==> src/rtl/key_capture_pkg.sv <==
// Shared types and helpers for the key code capture path.
package key_capture_pkg;

    localparam int unsigned CODE_W = 3;

    typedef enum logic [1:0] {IDLE, SETTLE, HOLD, RELEASE} kc_state_t;

    // Encoder Q is active-low, so the true index is its complement.
    function automatic logic [CODE_W-1:0] enc2idx(input logic [CODE_W-1:0] q);
        return ~q;
    endfunction

endpackage

==> src/rtl/code_fifo.sv <==
// Small synchronous FIFO with registered pointers and occupancy count.
module code_fifo #(
    parameter int unsigned WIDTH = 3,
    parameter int unsigned DEPTH = 4
) (
    input  logic                     clk,
    input  logic                     rst_n,
    input  logic                     push,
    input  logic [WIDTH-1:0]         wdata,
    input  logic                     pop,
    output logic [WIDTH-1:0]         rdata,
    output logic                     full,
    output logic                     empty,
    output logic [$clog2(DEPTH):0]   count
);

    localparam int unsigned PTR_W = $clog2(DEPTH);

    logic [WIDTH-1:0] mem_q [DEPTH];
    logic [PTR_W-1:0] wr_ptr_q, rd_ptr_q;
    logic [PTR_W:0]   count_q, count_d;
    logic             do_push, do_pop;

    assign full    = (count_q == (PTR_W+1)'(DEPTH));
    assign empty   = (count_q == '0);
    assign do_pop  = pop && !empty;
    // A full FIFO still accepts a push when a pop frees the slot in the same cycle.
    assign do_push = push && (!full || do_pop);

    always_comb begin
        count_d = count_q;
        unique case ({do_push, do_pop})
            2'b10:   count_d = count_q + 1'b1;
            2'b01:   count_d = count_q - 1'b1;
            default: count_d = count_q;
        endcase
    end

    always_ff @(posedge clk or negedge rst_n) begin
        if (!rst_n) begin
            wr_ptr_q <= '0;
            rd_ptr_q <= '0;
            count_q  <= '0;
        end else begin
            if (do_push) wr_ptr_q <= wr_ptr_q + 1'b1;
            if (do_pop)  rd_ptr_q <= rd_ptr_q + 1'b1;
            count_q <= count_d;
        end
    end

    always_ff @(posedge clk) begin
        if (do_push) mem_q[wr_ptr_q] <= wdata;
    end

    // Storage is not reset, so present zero while empty.
    assign rdata = empty ? '0 : mem_q[rd_ptr_q];
    assign count = count_q;

endmodule

==> src/rtl/key_code_capture.sv <==
// Synchronise and debounce the priority encoder outputs and queue one code per press.
// Optional KEY_DROP_CNT_EN adds a saturating drop_count of FIFO overflows.
module key_code_capture
    import key_capture_pkg::*;
#(
    parameter int unsigned SYNC_STAGES  = 2,
    parameter int unsigned DEBOUNCE_CYC = 16,
    parameter int unsigned FIFO_DEPTH   = 4
) (
    input  logic                          clk,
    input  logic                          rst_n,
    input  logic [CODE_W-1:0]             enc_q,
    input  logic                          enc_gs,
    input  logic                          enc_eo,
    output logic [CODE_W-1:0]             code_data,
    output logic                          code_valid,
    input  logic                          code_ready,
    output logic [$clog2(FIFO_DEPTH):0]   fifo_count,
    output logic                          overflow,
    output logic                          err
`ifdef KEY_DROP_CNT_EN
    ,
    output logic [7:0]                    drop_count
`endif
);

    localparam int unsigned CNT_W    = (DEBOUNCE_CYC > 1) ? $clog2(DEBOUNCE_CYC) : 1;
    localparam int unsigned LAST_CNT = (DEBOUNCE_CYC > 1) ? DEBOUNCE_CYC - 2 : 0;
    // The cycle that enters SETTLE/RELEASE already counts as the first stable cycle.
    localparam logic [CNT_W-1:0] CNT_LAST = CNT_W'(LAST_CNT);

    logic [SYNC_STAGES-1:0]             gs_sync_q, eo_sync_q;
    logic [SYNC_STAGES-1:0][CODE_W-1:0] q_sync_q;
    logic                               gs_s, eo_s, pressed, illegal;
    logic [CODE_W-1:0]                  q_s, idx_s;

    kc_state_t         state_q, state_d;
    logic [CNT_W-1:0]  cnt_q, cnt_d;
    logic [CODE_W-1:0] code_lat_q, code_lat_d, push_data;
    logic              fifo_push, fifo_full, fifo_empty, code_pop;
    logic              overflow_q, overflow_d, err_q;

    always_ff @(posedge clk or negedge rst_n) begin
        if (!rst_n) begin
            gs_sync_q <= '1;
            eo_sync_q <= '1;
            q_sync_q  <= '1;
        end else begin
            gs_sync_q <= {gs_sync_q[SYNC_STAGES-2:0], enc_gs};
            eo_sync_q <= {eo_sync_q[SYNC_STAGES-2:0], enc_eo};
            q_sync_q  <= {q_sync_q[SYNC_STAGES-2:0], enc_q};
        end
    end

    assign gs_s    = gs_sync_q[SYNC_STAGES-1];
    assign eo_s    = eo_sync_q[SYNC_STAGES-1];
    assign q_s     = q_sync_q[SYNC_STAGES-1];
    assign idx_s   = enc2idx(q_s);
    assign illegal = !gs_s && !eo_s;
    // An illegal GS/EO combination is treated as "no key pressed".
    assign pressed = !gs_s && eo_s;

    always_comb begin
        state_d    = state_q;
        cnt_d      = cnt_q;
        code_lat_d = code_lat_q;
        fifo_push  = 1'b0;
        push_data  = code_lat_q;
        unique case (state_q)
            IDLE: begin
                if (pressed) begin
                    cnt_d      = '0;
                    code_lat_d = idx_s;
                    if (DEBOUNCE_CYC == 1) begin
                        fifo_push = 1'b1;
                        push_data = idx_s;
                        state_d   = HOLD;
                    end else begin
                        state_d = SETTLE;
                    end
                end
            end
            SETTLE: begin
                if (!pressed) begin
                    state_d = IDLE;
                end else if (idx_s != code_lat_q) begin
                    cnt_d      = '0;
                    code_lat_d = idx_s;
                end else if (cnt_q == CNT_LAST) begin
                    fifo_push = 1'b1;
                    state_d   = HOLD;
                end else begin
                    cnt_d = cnt_q + 1'b1;
                end
            end
            HOLD: begin
                if (!pressed) begin
                    cnt_d   = '0;
                    state_d = (DEBOUNCE_CYC == 1) ? IDLE : RELEASE;
                end
            end
            RELEASE: begin
                if (pressed) begin
                    state_d = HOLD;
                end else if (cnt_q == CNT_LAST) begin
                    state_d = IDLE;
                end else begin
                    cnt_d = cnt_q + 1'b1;
                end
            end
            default: state_d = IDLE;
        endcase
    end

    assign code_pop   = code_valid && code_ready;
    assign overflow_d = fifo_push && fifo_full && !code_pop;

    always_ff @(posedge clk or negedge rst_n) begin
        if (!rst_n) begin
            state_q    <= IDLE;
            cnt_q      <= '0;
            code_lat_q <= '0;
            overflow_q <= 1'b0;
            err_q      <= 1'b0;
        end else begin
            state_q    <= state_d;
            cnt_q      <= cnt_d;
            code_lat_q <= code_lat_d;
            overflow_q <= overflow_d;
            err_q      <= err_q || illegal;
        end
    end

    code_fifo #(
        .WIDTH (CODE_W),
        .DEPTH (FIFO_DEPTH)
    ) u_fifo (
        .clk   (clk),
        .rst_n (rst_n),
        .push  (fifo_push),
        .wdata (push_data),
        .pop   (code_ready),
        .rdata (code_data),
        .full  (fifo_full),
        .empty (fifo_empty),
        .count (fifo_count)
    );

    assign code_valid = !fifo_empty;
    assign overflow   = overflow_q;
    assign err        = err_q;

`ifdef KEY_DROP_CNT_EN
    logic [7:0] drop_count_q;

    always_ff @(posedge clk or negedge rst_n) begin
        if (!rst_n) begin
            drop_count_q <= '0;
        end else if (overflow_d && drop_count_q != 8'hff) begin
            drop_count_q <= drop_count_q + 1'b1;
        end
    end

    assign drop_count = drop_count_q;
`endif

endmodule

==> config.mk <==
export PLATFORM = asap7
export DESIGN_NAME = key_code_capture
export DESIGN_NICKNAME = d
export VERILOG_FILES = /design/src/rtl/key_capture_pkg.sv /design/src/rtl/code_fifo.sv /design/src/rtl/key_code_capture.sv
export SDC_FILE = /design/constraint.sdc
export NUM_CORES = 1
export LEC_CHECK = 0
export CORE_MARGIN = 1.5
export CORE_UTILIZATION = 55
export CORNER = WC
export CTS_CLUSTER_DIAMETER = 10
export DETAILED_ROUTE_END_ITERATION = 16
export DONT_BUFFER_PORTS = 1
export PLACE_DENSITY = 0.73
export REMOVE_ABC_BUFFERS = 1
export SYNTH_ARGS = -nofsm -noshare
export SYNTH_HDL_FRONTEND = slang
export SYNTH_HIERARCHICAL = 1
export SYNTH_MINIMUM_KEEP_SIZE = 0
export SYNTH_SLANG_ARGS = --single-unit
==> constraint.sdc <==
# times in ps, capacitances in fF
create_clock -name clk -period 1435 [get_ports clk]
set_input_delay 71.75 -clock clk [delete_from_list [all_inputs] [get_ports clk]]
set_output_delay 71.75 -clock clk [all_outputs]
set_load 2 [all_outputs]
# ---- After elaboration in Yosys (flattened, before gate mapping)
# Memory sizes are Yosys's and may differ from the RTL's.
# Cells that the tools add are included.
dict set report word_totals {
  word_cells 82
  ramBits 12
  out_inout_bits 9
  memories 1
  ff_bits 28
  input_bits 8
}
# name depth width rd rd_ports_with_merged_regs wr line
set mem_list {}
lappend mem_list {u_fifo.mem_q 4 3 1 0 1 code_fifo.sv:19} ;# logic [WIDTH-1:0] mem_q [DEPTH];
dict set report classes {
  mux 27
  bitwise_logic 1
  n_eq_ne 16
  n_addsub 5
  n_reduce_logical 20
}
# op count
set ops {}
lappend ops {{2-to-1 mux 4 bit} 6}
lappend ops {{case mux 4 bit (4 select lines)} 1}
lappend ops {{2-to-1 mux 2 bit} 7}
lappend ops {{2-to-1 mux 3 bit} 4}
lappend ops {{case mux 3 bit (2 select lines)} 2}
lappend ops {{!= test 2 bit (second input constant)} 5}
lappend ops {{!= test 3 bit (second input constant)} 3}
lappend ops {{case mux 2 bit (4 select lines)} 1}
lappend ops {{AND reduction 4 bit} 2}
lappend ops {{== test 2 bit (second input constant)} 3}
lappend ops {{logical AND 1 bit} 6}
lappend ops {{2-to-1 mux 1 bit} 6}
lappend ops {{zero test 1 bit} 5}
lappend ops {{AND reduction 5 bit} 1}
lappend ops {{adder 2 x 1 -> 2 bit (second input constant)} 2}
lappend ops {{adder 4 x 1 -> 4 bit (second input constant)} 1}
lappend ops {{== test 2 x 1 -> 1 bit (second input constant)} 2}
lappend ops {{== test 4 bit (second input constant)} 1}
lappend ops {{nonzero test 2 bit} 2}
lappend ops {{adder 3 x 1 -> 3 bit (second input constant)} 1}
lappend ops {{== test 3 bit (second input constant)} 1}
lappend ops {{zero test 3 bit} 1}
lappend ops {{!= test 3 bit} 1}
lappend ops {{inverter 3 bit} 1}
lappend ops {{other kinds (3)} 4}

# ---- Logic depth before layout (Yosys ltp)
# Gate-level depths: netlist (run 1).
dict set report logic_depth {
  ltp_word 8
  mapped_depth 9
  mapped_depth_nobuf 8
}

# ---- Modules after synthesis
# The synthesis (run 1) kept the hierarchy.
# mod n_inst cells_per_inst area_each_um2 seq_area_each_um2
set by_module_without_submodules {}
lappend by_module_without_submodules {code_fifo 1 118 15.513 6.153}
lappend by_module_without_submodules {key_code_capture 1 88 13.866 7.961}

# ---- Least setup slack after synthesis (run 1)
# OpenSTA, ideal clock, no wires.
dict set report synth_path {
  kind {register -> register}
  startpoint {reg cnt_q[1]}
  endpoint {reg u_fifo.count_q[2] (netlist: u_fifo/count[2])}
  path_stages_with_launch 10
  path_buffers 2
  setup_ps 10.9
  slack_ps 926.2
  t_arrival_ps 497.9
  required_time_ps 1424.1
  period_less_slack_ps 508.8
  path_cell_list {DFFASRHQNx1 -> OR3x1 -> OR3x1 -> NOR2x1 -> AND2x2 -> BUFx6f -> INVx1 -> OR5x2 -> OA211x2 -> BUFx3}
}
dict set report synth_via {
  elab_chain_len 8
}
# element line
set synth_rtl {}
lappend synth_rtl {{from (decl)} key_code_capture.sv:38} ;# logic [CNT_W-1:0] cnt_q, cnt_d;
lappend synth_rtl {{from (signal assigned)} key_code_capture.sv:127} ;# cnt_q <= cnt_d;
lappend synth_rtl {{== test 4 bit (*)} key_code_capture.sv:89} ;# end else if (cnt_q == CNT_LAST) begin
lappend synth_rtl {{2-to-1 mux 1 bit (*)} key_code_capture.sv:89}
lappend synth_rtl {{2-to-1 mux 1 bit (*)} key_code_capture.sv:86} ;# end else if (idx_s != code_lat_q) begin
lappend synth_rtl {{2-to-1 mux 1 bit (*)} key_code_capture.sv:84} ;# if (!pressed) begin
lappend synth_rtl {{2-to-1 mux 1 bit (*)} key_code_capture.sv:69} ;# unique case (state_q)
lappend synth_rtl {{net fifo_push} key_code_capture.sv:40} ;# logic fifo_push, fifo_full, fifo_empty, code_pop;
lappend synth_rtl {{logical AND 1 bit (*)} code_fifo.sv:28} ;# assign do_push = push && (!full || do_pop);
lappend synth_rtl {{== test 2 x 1 -> 1 bit / == test 2 bit (equally long branches)} code_fifo.sv:32} ;# unique case ({do_push, do_pop})
lappend synth_rtl {{case mux 3 bit (2 select lines) / nonzero test 2 bit (equally long branches)} n/a}
lappend synth_rtl {{to (signal assigned)} code_fifo.sv:47} ;# count_q <= count_d;
lappend synth_rtl {{to (decl)} code_fifo.sv:21} ;# logic [PTR_W:0] count_q, count_d;
# The timed path passes the listed nets; every way through them passes the cells marked *.
# A chain may end at the register's enable or synchronous reset.

# ---- Worst setup path in the final report (run 1)
# Ends and elaborated chain as after synthesis.

==> results of run 1 <==
## cell type report
class / instances / area, um^2
clock buffers: 6 / 0.569
clock inverters: 2 / 0.160
fillers: 262 / 18.3
inverters: 36 / 1.60
multi-input cells: 119 / 12.6
flip-flops and latches: 40 / 14.1
well taps: 52 / 1.52
tie cells: 28 / 1.22
repair buffers: 15 / 1.09
## per-stage QoR
step | instances | hold WS, ps
finish | 298 | 7.97
global route | 298 | 0.0280
CTS | 295 | 4.13
detailed placement | 275 | 31.1
global placement | 275 | 31.7
floorplan | 223 | 28.9
## flip-flops by register name, summed over array words and instances (netlist names)
signal           flops
u_fifo/count         3
q_s                  3
gs_sync_q            2
err                  1
cnt_q                4
u_fifo/mem_q        12
u_fifo/wr_ptr_q      2
overflow             1
q_sync_q             3
state_q              2
code_lat_q           3
eo_sync_q            2
u_fifo/rd_ptr_q      2
## power groups by stage
stage                      logic [W]  clock network (W)  registers (W)
final                     0.00000407          0.0000143      0.0000221
after global routing      0.00000430          0.0000153      0.0000222
after CTS                 0.00000395          0.0000145      0.0000221
after detailed placement  0.00000309                  0      0.0000229
after global placement    0.00000307                  0      0.0000228
after floorplan           0.00000281                  0      0.0000228
## cell families (layout without fill, tap and decap cells)
logic type,Yosys count,after routing
flops,40,40
xor+xnor,7,7
compound gates,51,51
buf+inv,45,59
simple gates,61,61
other cells,2,28
## worst min-delay path by stage
stage / cells past startpoint / start / end / slack [ps]
after floorplan: 0 / rst_n / eo_sync_q[0] / 29
after global placement: 0 / rst_n / eo_sync_q[1] / 32
after detailed placement: 0 / rst_n / eo_sync_q[1] / 31
after CTS: 2 / enc_q[0] / q_sync_q[0] / 4
after global routing: 2 / enc_q[2] / q_sync_q[2] / 0.03
final: 2 / enc_q[2] / q_sync_q[2] / 8
## routing by layer
| layer | share of wire | global-route usage | up-vias |
|---|---|---|---|
| M1 | - | - | 724 |
| M7 | 0 | 0 | - |
| M6 | 0 | 0 | 0 |
| M4 | 0.10 | 0.0253 | 8 |
| M2 | 0.40 | 0.119 | 996 |
| M3 | 0.48 | 0.0983 | 80 |
| M5 | 0.022 | 0.0150 | 0 |
## cells in the mapped netlist, types with 4 or more instances
cell type    number
OA211x2           9
XNOR2x2           4
AND3x1           13
DFFHQNx1         12
NOR2x1            8
AO21x1           12
OR3x1             8
INVx1            34
DFFASRHQNx1      28
NAND2x1          15
BUFx6f            4
AO21x2            6
AND2x2            6
OA21x2           12
## layout by cell type, fill, tap and decap left out, types with 2 or more instances in the layout
master | synthesis | layout
AND3x1 | 13 | 13
AND4x1 | 2 | 2
INVx1 | 34 | 34
NAND2x1 | 15 | 15
DFFASRHQNx1 | 28 | 28
DFFHQNx1 | 12 | 12
AO21x1 | 12 | 12
INVx2 | 2 | 2
OAI21x1 | 3 | 3
AO32x1 | 2 | 2
AO221x1 | 2 | 2
NOR2x1 | 8 | 8
NOR3x1 | 2 | 2
OA21x2 | 12 | 12
TIEHIx1 | 2 | 28
XNOR2x1 | 3 | 3
BUFx2 | 2 | 20
OR3x1 | 8 | 8
AND2x2 | 6 | 6
OA211x2 | 9 | 9
OA31x2 | 2 | 2
XNOR2x2 | 4 | 4
AOI21x1 | 2 | 2
AO21x2 | 6 | 6
## what timing repair did
item                                    in CTS  in global routing
endpoints found under the setup margin       0                  0
endpoints found under the hold margin       36                  3
hold buffers                                12                  3
==> metrics.yaml, run 1 <==
critical_path:
  crit_arrival_ps: 589
  cp-end-kind: "flop"
  worst-path-stages: 7
  path_cells: "OR3x1, OR3x1, NOR2x1, AND2x2, INVx1, OR5x2, OA211x2"
  r2r_slack_ps: 924
  slowest_delay_ps: 130
  r2r_end: "u_fifo/count[2]"
  ff2ff_path_depth: 7
  endpoint: "u_fifo/count[2]"
  crit_fanout: 11
  cp_top_family: "simple AND/OR/NAND/NOR gates"
  critPathLaunchType: "flop"
  crit_type: "reg2reg"
  crit_top_cell: "OR3x1"
  slowest_stage: "DFFASRHQNx1"
  timing.rr.start: "cnt_q[1]"
  crit_start: "cnt_q[1]"
  cp.required_ps: 1513
  path_buf_inv: 1
routing:
  drtPass1Iterations: 4
  drc: 0
  via_per_inst: 6.07
  vias: 1808
  drtIter0Drc: 41
  wl_um: 449
  wl_m2_um: 178
  wire_per_inst_um: 1.51
  routed-wl-m3_um: 214
  ant_nets: 0
  wl_m4_um: 46
synthesis:
  netlist_area_um2: 29.4
  synth_compound_area_frac: 0.192
  synth_area_leaders: "DFFASRHQNx1 36%, DFFHQNx1 12%, INVx1 5.1%, NAND2x1 4.5%, OA21x2 4.2%"
  async_reset_ff_frac: 0.700
  synth_comb_area_leader: "simple AND/OR/NAND/NOR gates"
  synth-main-ff-cell: "DFFASRHQNx1"
  seq_area_frac_synth: 0.480
  synth.avg_cell_area_um2: 0.143
  synthCells: 206
  yosys.area_share.simple: 0.197
  ys_types: 34
  synth_fa_ha_area_frac: 0
  yosysWarnings: 33
  synth_area_leader_cell: "DFFASRHQNx1"
  ys_ff_latch: 40
  netlist.area_leader.share: 0.361
  synthXorXnorAreaFrac: 0.0397
final_layout:
  drive_above_1_share: 0.289
  syn_to_final_growth_pct: 11.9
  antenna-diode-count: 0
  fin_nets: 253
  fin_area_um2: 32.9
  final_util: 0.642
clock_network:
  insertion_delay_ps: 80
  cts.path.max_buffers: 2
  clockRootBuffer: "BUFx2"
  clkTransAtPathRegs_ps: 59
  tritoncts: "built"
  clkSinkCount: 40
  post_cts_resized: 0
  post_cts.repair.setup_buffers: 0
  cts_buffers: 5
  ctsHtreeMaxLevel: 2
pwr:
  p_leak_nw: 343
  switchingPower_w: 0.0000116
  pwr-share-clk: 0.354
  power_density_nw_per_um2: 1230
  vdd_drop_max_uv: 438
  seq_power_share: 0.546
  intPower_w: 0.0000286
  pwr-share-comb: 0.100
  p_sw_frac: 0.286
  finalPower_w: 0.0000405
job:
  maxCapViolations: 0
floorplanning:
  start_util: 0.574
  ioPinCount: 17
  rows: 26
  die_y_um: 10.3
  core-area_um2: 51.2
  die_width_um: 10.3
  dieArea_um2: 106
global_routing:
  grt_max_degree: 29
  grt_pass1_vias: 1651
  grt_use_total: 0.0528
  grt_overflow: 0
  grt_first_pass_wirelength_um: 752
timing:
  finalHoldViolCount: 0
  tightest_slew_ps: 204
  setup_violations: 0
  slew_viol_final: 0
  timing.fmax_ghz: 1.96
  clock_skew_ps: 7.73
  period_needed_ps: 511
  timing.final.ws_setup_ps: 924
  rsz0062_at_grt: "no"
  fin_setup_tns_ps: 0
  slew-limit-headroom: 0.363
  min_period_over_period: 0.356
place:
  postPlaceCellArea_um2: 31.0
  gp_congestion: 0.564
  dpl.hpwl_um: 319
  port_buffers: 0
  pre_cts_ws_ps: 936
outcome:
  status: "finished, final reports clean"
min_path:
  hold_class: "in2reg"
Note: power is estimated with default switching activity, not from simulation.
==> inputs of run 2 (changes only) <==
ABC_AREA = 1   (was default)
clock period = 485 ps   (was 1435 ps; I/O delays follow)
==> metrics.yaml, run 2 <==
routing:
  drtPass1Iterations: 2  # -2
  routed-wl-m3_um: 211  # -1.4%
  routed.top_layer: "M5"
  wl_m4_um: 42  # -8.7%
  ant_nets: 0  # unchanged
  drc: 0  # unchanged
  wire_per_inst_um: 1.35  # -10%
  via_per_inst: 5.64  # -7.1%
  vias: 1815  # +0.39%
  wl_um: 435  # -3.1%
  drtIter0Drc: 33  # -20%
  wl_m2_um: 173  # -2.8%
final_layout:
  largest_reg_flops: 12  # unchanged
  top_regs: "u_fifo/mem_q: 12 flops, cnt_q: 4 flops"
  regMostFlops: "u_fifo/mem_q"
  antenna-diode-count: 0  # unchanged
  drive_above_1_share: 0.293  # +0.00397
  syn_to_final_growth_pct: 19.8
  fin_nets: 277  # +9.5%
  final_common_cell: "BUFx2"
  fin_area_um2: 35.3  # +7.5%
  final_cell_mix: "39 x BUFx2, 38 x INVx1, 28 x DFFASRHQNx1, 28 x TIEHIx1, 27 x OAI21x1"
  stdcell_count: 322  # +8.1%
min_path:
  hold_class: "in2reg"
  hold_depth: 4  # +2
  min-delay-start: "code_ready"
  holdPathEnd: "overflow"
critical_path:
  r2r_end: "u_fifo/count[0]"
  crit_arrival_ps: 524  # -65 ps
  slowest_delay_ps: 111  # -19 ps
  path_cells: "XOR2x2, NAND3x1, INVx1, AND3x2, INVx1, AOI21x1, BUFx6f, NAND2x1, AND2x2, XOR2x2"
  crit_type: "reg2reg"
  critPathLaunchType: "flop"
  r2r_slack_ps: 17  # -908 ps
  cp.required_ps: 541  # -972 ps
  cp_top_family: "simple AND/OR/NAND/NOR gates"
  cp-end-kind: "flop"
  path_buf_inv: 3  # +2
  crit_fanout: 5  # -6
  ff2ff_path_depth: 10  # +3
  slowest_stage: "DFFASRHQNx1"
  timing.rr.start: "code_lat_q[1]"
clock_network:
  clkTransAtPathRegs_ps: 62  # +3 ps
  post_cts_resized: 0  # unchanged
  tritoncts: "built"
  clkSinkCount: 40  # unchanged
  clockRootBuffer: "BUFx2"
  insertion_delay_ps: 82  # +2 ps
  cts.path.max_buffers: 2  # unchanged
  ctsHtreeMaxLevel: 2  # unchanged
  cts_buffers: 5  # unchanged
pwr:
  vdd_drop_max_uv: 1860  # +330%
  p_leak_nw: 337  # -1.8%
  power_density_nw_per_um2: 7500  # +510%
synthesis:
  async_reset_ff_frac: 0.700  # unchanged
  yosysMostFrequentCell: "INVx1"
  yosysWarnings: 33  # unchanged
  yosys.area_share.simple: 0.191  # -0.00513
  synth_area_leader_cell: "DFFASRHQNx1"
  synth_compound_area_frac: 0.192  # about the same
  ys_ff_latch: 40  # unchanged
  synth_area_leaders: "DFFASRHQNx1 36%, DFFHQNx1 12%, OAI21x1 11%, XOR2x2 6.5%, NAND2x1 5.9%"
  seq_area_frac_synth: 0.479  # -0.00166
  netlist.area_leader.share: 0.360  # -0.00125
  synth.avg_cell_area_um2: 0.146  # +2.3%
  synthTopCellsByCount: "38 x INVx1, 28 x DFFASRHQNx1, 27 x OAI21x1"
  synthXorXnorAreaFrac: 0.0653  # +0.0256
  synthCells: 202  # -1.9%
  synth-main-ff-cell: "DFFASRHQNx1"
  synth_comb_area_leader: "compound AO/OA/AOI/OAI gates"
  ys_types: 26  # -24%
  netlist_area_um2: 29.5  # +0.35%
  synth_fa_ha_area_frac: 0  # unchanged
outcome:
  status: "finished, final reports clean"
timing:
  setup_violations: 0  # unchanged
  min_period_over_period: 0.965  # +0.610
  finalHoldViolCount: 0  # unchanged
  period_needed_ps: 468  # -42.3 ps
  fin_setup_tns_ps: 0  # unchanged
  slew_viol_final: 0  # unchanged
  clock_skew_ps: 8.55  # +0.814 ps
  slew-limit-headroom: 0.596  # +0.233
  tightest_slew_ps: 129  # -74.6 ps
  rsz0062_at_grt: "no"
  timing.fmax_ghz: 2.14  # +9.0%
floorplanning:
  die_width_um: 10.3  # +0.13%
  ioPinCount: 17  # unchanged
  dieArea_um2: 107  # +0.25%
  start_util: 0.576  # +0.00199
  die_y_um: 10.3  # +0.13%
  core-area_um2: 51.2  # unchanged
  rows: 26  # unchanged
global_routing:
  grt_first_pass_wirelength_um: 748  # -0.53%
  grt_overflow: 0  # unchanged
  grt_use_total: 0.0532  # +0.000444
  grt_max_degree: 19  # -34%
  grt_pass1_vias: 1698  # +2.8%
place:
  postPlaceCellArea_um2: 32.6  # +4.9%
  dp_cells: 286  # +4.0%
  port_buffers: 0  # unchanged
  gp_congestion: 0.541  # -4.2%
  dpl.hpwl_um: 324  # +1.4%
job:
  maxCapViolations: 0  # unchanged
## run 2: routing by layer
layer	GRT usage	vias to the layer above
M2	0.118	992
M3	0.103	87
M4	0.0249	10
M6	0	0
M7	0	-
M5	0.0131	0
M1	-	726
## run 2: kinds of logic (layout without fill, tap and decap cells)
family,count (synthesis),after routing
other,2,28
and+or+nand+nor,52,52
DFF,40,40
buffers and inverters,44,86
xor gates and xnor gates,12,12
AOI/OAI and AO/OA,52,52
## run 2: metrics by stage
stage                     power [W]  worst slack (ps)  hold WS [ps]   util
after floorplan            0.000210              23.5         -18.6      -
after global placement     0.000224              16.7         -12.8  0.636
after detailed placement   0.000225              8.33         -14.1  0.636
after CTS                  0.000266              16.7          4.45  0.690
after global routing       0.000276              3.04          2.25  0.690
final                      0.000265              16.7          9.16  0.690
## run 2: worst register-to-register path: cells and delay by family (launching register included)
kind / cells / stage delay (ps)
AND/OR/NAND/NOR: 4 / 126
XOR/XNOR: 2 / 113
flip-flops: 1 / 111
buffers and inverters: 3 / 69
AO/OA/AOI/OAI: 1 / 23
## run 2: power breakdown
group / internal, W / switching, W / total [W]
clock: 0.0000113 / 0.0000273 / 0.0000386
sequential: 0.0000885 / 0.0000137 / 0.000102
combinational: 0.0000515 / 0.0000723 / 0.000124
## run 2: how the worst max path moves through the flow
stage                            endpoint  cells past startpoint           from
after floorplan           u_fifo/count[0]                      9       cnt_q[1]
after global placement    u_fifo/count[0]                      9  code_lat_q[1]
after detailed placement  u_fifo/count[0]                      9  code_lat_q[1]
after CTS                 u_fifo/count[0]                     10  code_lat_q[1]
after global routing      u_fifo/count[0]                     10         q_s[0]
final                     u_fifo/count[0]                     10  code_lat_q[1]
## run 2: repair_timing
item                                    CTS  global route
hold buffers                             27             0
hold endpoints to repair                 38             0
setup buffers                             1             0
endpoints found under the setup margin    3             0
## run 2: area by class of cell
class	instances	area, um^2
clock buffer	5	0.365
clock inverter	3	0.277
fill	278	15.9
inverter	43	1.97
multi-input combinational	116	13.2
sequential	40	14.1
tap	52	1.52
tie	28	1.22
timing repair buffer	35	2.62
==> inputs of run 3 (changes only) <==
CORE_ASPECT_RATIO = 1.5   (was default)
CORE_UTILIZATION = 47   (was 55)
PLACE_DENSITY = default   (was 0.73)
==> metrics.yaml, run 3 (synthesized netlist as in run 2, its figures left out) <==
outcome:
  status: "finished, final reports clean"
routing:
  drtPass1Iterations: 2  # unchanged
  drc: 0  # unchanged
  wire_per_inst_um: 1.35  # about the same
  vias: 1775  # -2.2%
  ant_nets: 0  # unchanged
  drtIter0Drc: 65  # +97%
  via_per_inst: 5.19  # -7.9%
  wl_um: 462  # +6.2%
critical_path:
  critPathLaunchType: "flop"
  crit_arrival_ps: 526  # +2 ps
  crit_type: "reg2reg"
  slowest_delay_ps: 112  # about the same
  slowest_stage: "DFFASRHQNx1"
  cp.required_ps: 543  # +2 ps
  path_buf_inv: 3  # unchanged
  path_cells: "XOR2x2, NAND3x1, INVx1, AND3x2, INVx1, AOI21x1, BUFx6f, NAND2x1, AND2x2, XOR2x2"
  crit_fanout: 5  # unchanged
  cp-end-kind: "flop"
  cp_top_family: "simple AND/OR/NAND/NOR gates"
  worst-path-stages: 10  # unchanged
  ff2ff_path_depth: 10  # unchanged
final_layout:
  final_cell_mix: "41 x BUFx2, 38 x INVx1, 28 x DFFASRHQNx1, 28 x TIEHIx1, 27 x OAI21x1"
  regMostFlops: "u_fifo/mem_q"
  final_common_cell: "BUFx2"
  regArea_um2: 14.1  # unchanged
  fillers: 338  # +22%
  syn_to_final_growth_pct: 23.3
  multi_input_area_um2: 13.2  # unchanged
  fin_nets: 279  # +0.72%
  drive_above_1_share: 0.298  # +0.00520
  top_regs: "u_fifo/mem_q: 12 flops, cnt_q: 4 flops"
  largest_reg_flops: 12  # unchanged
  antenna-diode-count: 0  # unchanged
timing:
  slew-limit-headroom: 0.605  # +0.00848
  clock_skew_ps: 9.38  # +0.830 ps
  rsz0062_at_grt: "no"
  finalHoldViolCount: 0  # unchanged
  setup_violations: 0  # unchanged
  period_needed_ps: 468  # -0.515 ps
  slew_viol_final: 0  # unchanged
  timing.fmax_ghz: 2.14  # +0.11%
  tightest_slew_ps: 126  # -2.71 ps
  min_period_over_period: 0.964  # -0.00106
  fin_setup_tns_ps: 0  # unchanged
min_path:
  hold_class: "in2reg"
  hold_depth: 5  # +1
global_routing:
  grt_first_pass_wirelength_um: 811  # +8.4%
  grt.busiest_layer: "M3"
  grt_pass1_vias: 1827  # +7.6%
  grt_max_degree: 19  # unchanged
  grt_use_m2: 0.0983  # -0.0196
  grtUsagem3: 0.119  # +0.0166
  grt_use_total: 0.0517  # -0.00155
  grt_overflow: 0  # unchanged
  m4_usage: 0.0137  # -0.0113
clock_network:
  clkSinkCount: 40  # unchanged
  cts_buffers: 5  # unchanged
  clockRootBuffer: "BUFx2"
  clkTransAtPathRegs_ps: 62  # about the same
  cts.path.max_buffers: 2  # unchanged
  post_cts_resized: 0  # unchanged
  ctsHtreeMaxLevel: 2  # unchanged
  insertion_delay_ps: 82  # about the same
  tritoncts: "built"
job:
  maxCapViolations: 0  # unchanged
pwr:
  seq_power_share: 0.363  # -0.023
  intPower_w: 0.000169  # +12%
  p_leak_nw: 349  # +3.5%
  pwr-share-comb: 0.443  # -0.025
  switchingPower_w: 0.000113  # -0.40%
  finalPower_w: 0.000282  # +6.5%
  p_sw_frac: 0.400  # -0.0275
  pwr-share-clk: 0.194  # +0.048
  vdd_drop_max_uv: 1900  # +2.2%
  power_density_nw_per_um2: 7760  # +3.4%
floorplanning:
  ioPinCount: 17  # unchanged
  rows: 35  # +35%
  die_y_um: 12.7  # +23%
  start_util: 0.485  # -0.0906
  dieArea_um2: 120  # +13%
  die_width_um: 9.47  # -8.3%
  core-area_um2: 60.7  # +19%
place:
  port_buffers: 0  # unchanged
  gp_congestion: 0.529  # -2.2%
  dpl.hpwl_um: 353  # +9.0%
==> run 3: cell count changes in the layout (fill, tap and decap cells not counted) <==
cell / delta
BUFx4f: +1
BUFx2: +2
INVx5: -1
INVx4: -1
BUFx24: +1
==> run 3: final timing paths <==
path	from	end	slack [ps]
worst max-delay path	q_s[2]	u_fifo/count[0]	17
worst min-delay path	code_ready	u_fifo/count[1]	4
worst max register to register	q_s[2]	u_fifo/count[0]	17
worst min register to register	q_sync_q[0]	q_s[0]	64
max in group asynchronous	rst_n	cnt_q[0]	341
min in group asynchronous	rst_n	eo_sync_q[1]	14
==> run 3: cell type report <==
type,instances,area share
clock inverter,1,0.00241
tie,28,0.0337
inverter,43,0.0542
tap,70,0.0562
multi-input combinational,116,0.364
clock buffer,7,0.0253
timing repair buffer,37,0.0762
sequential,40,0.388
==> run 3: metal layers <==
metal / wire, um / part of all wire
M2: 161 / 0.35
M4: 24 / 0.052
M6: 0 / 0
M5: 12 / 0.026
M3: 264 / 0.57
M7: 0 / 0
==> run 3: stage by stage <==
| step | hold slack, ps | utilization | worst slack, ps | instances | cell area [um^2] |
|---|---|---|---|---|---|
| floorplan | -18.6 | - | 23.5 | 227 | 30.5 |
| global placement | -14.2 | 0.547 | 14.6 | 306 | 33.2 |
| detailed placement | -13.2 | 0.547 | 8.65 | 306 | 33.2 |
| CTS | 2.85 | 0.599 | 19.1 | 342 | 36.3 |
| global route | 1.79 | 0.599 | 0.0783 | 342 | 36.3 |
| finish | 4.18 | 0.599 | 17.3 | 342 | 36.3 |
==> run 3: power groups by stage <==
| stage | logic [W] | registers [W] | clock network [W] |
|---|---|---|---|
| finish | 0.000125 | 0.000102 | 0.0000546 |
| global route | 0.000132 | 0.000104 | 0.0000575 |
| CTS | 0.000127 | 0.000103 | 0.0000553 |
| detailed placement | 0.000122 | 0.000105 | 0 |
| global placement | 0.000121 | 0.000105 | 0 |
| floorplan | 0.000103 | 0.000107 | 0 |
==> run 3: repair_timing <==
action	CTS	global route
endpoints found under the hold margin	38	0
hold buffers	27	0
setup buffers	1	0
setup endpoints to repair	1	0
==> run 3: worst register-to-register path: stages (launching register included) <==
cell and delay, ps:
DFFASRHQNx1 112, XOR2x2 65, NAND3x1 21, INVx1 16, AND3x2 47, INVx1 19
AOI21x1 23, BUFx6f 34, NAND2x1 19, AND2x2 39, XOR2x2 49
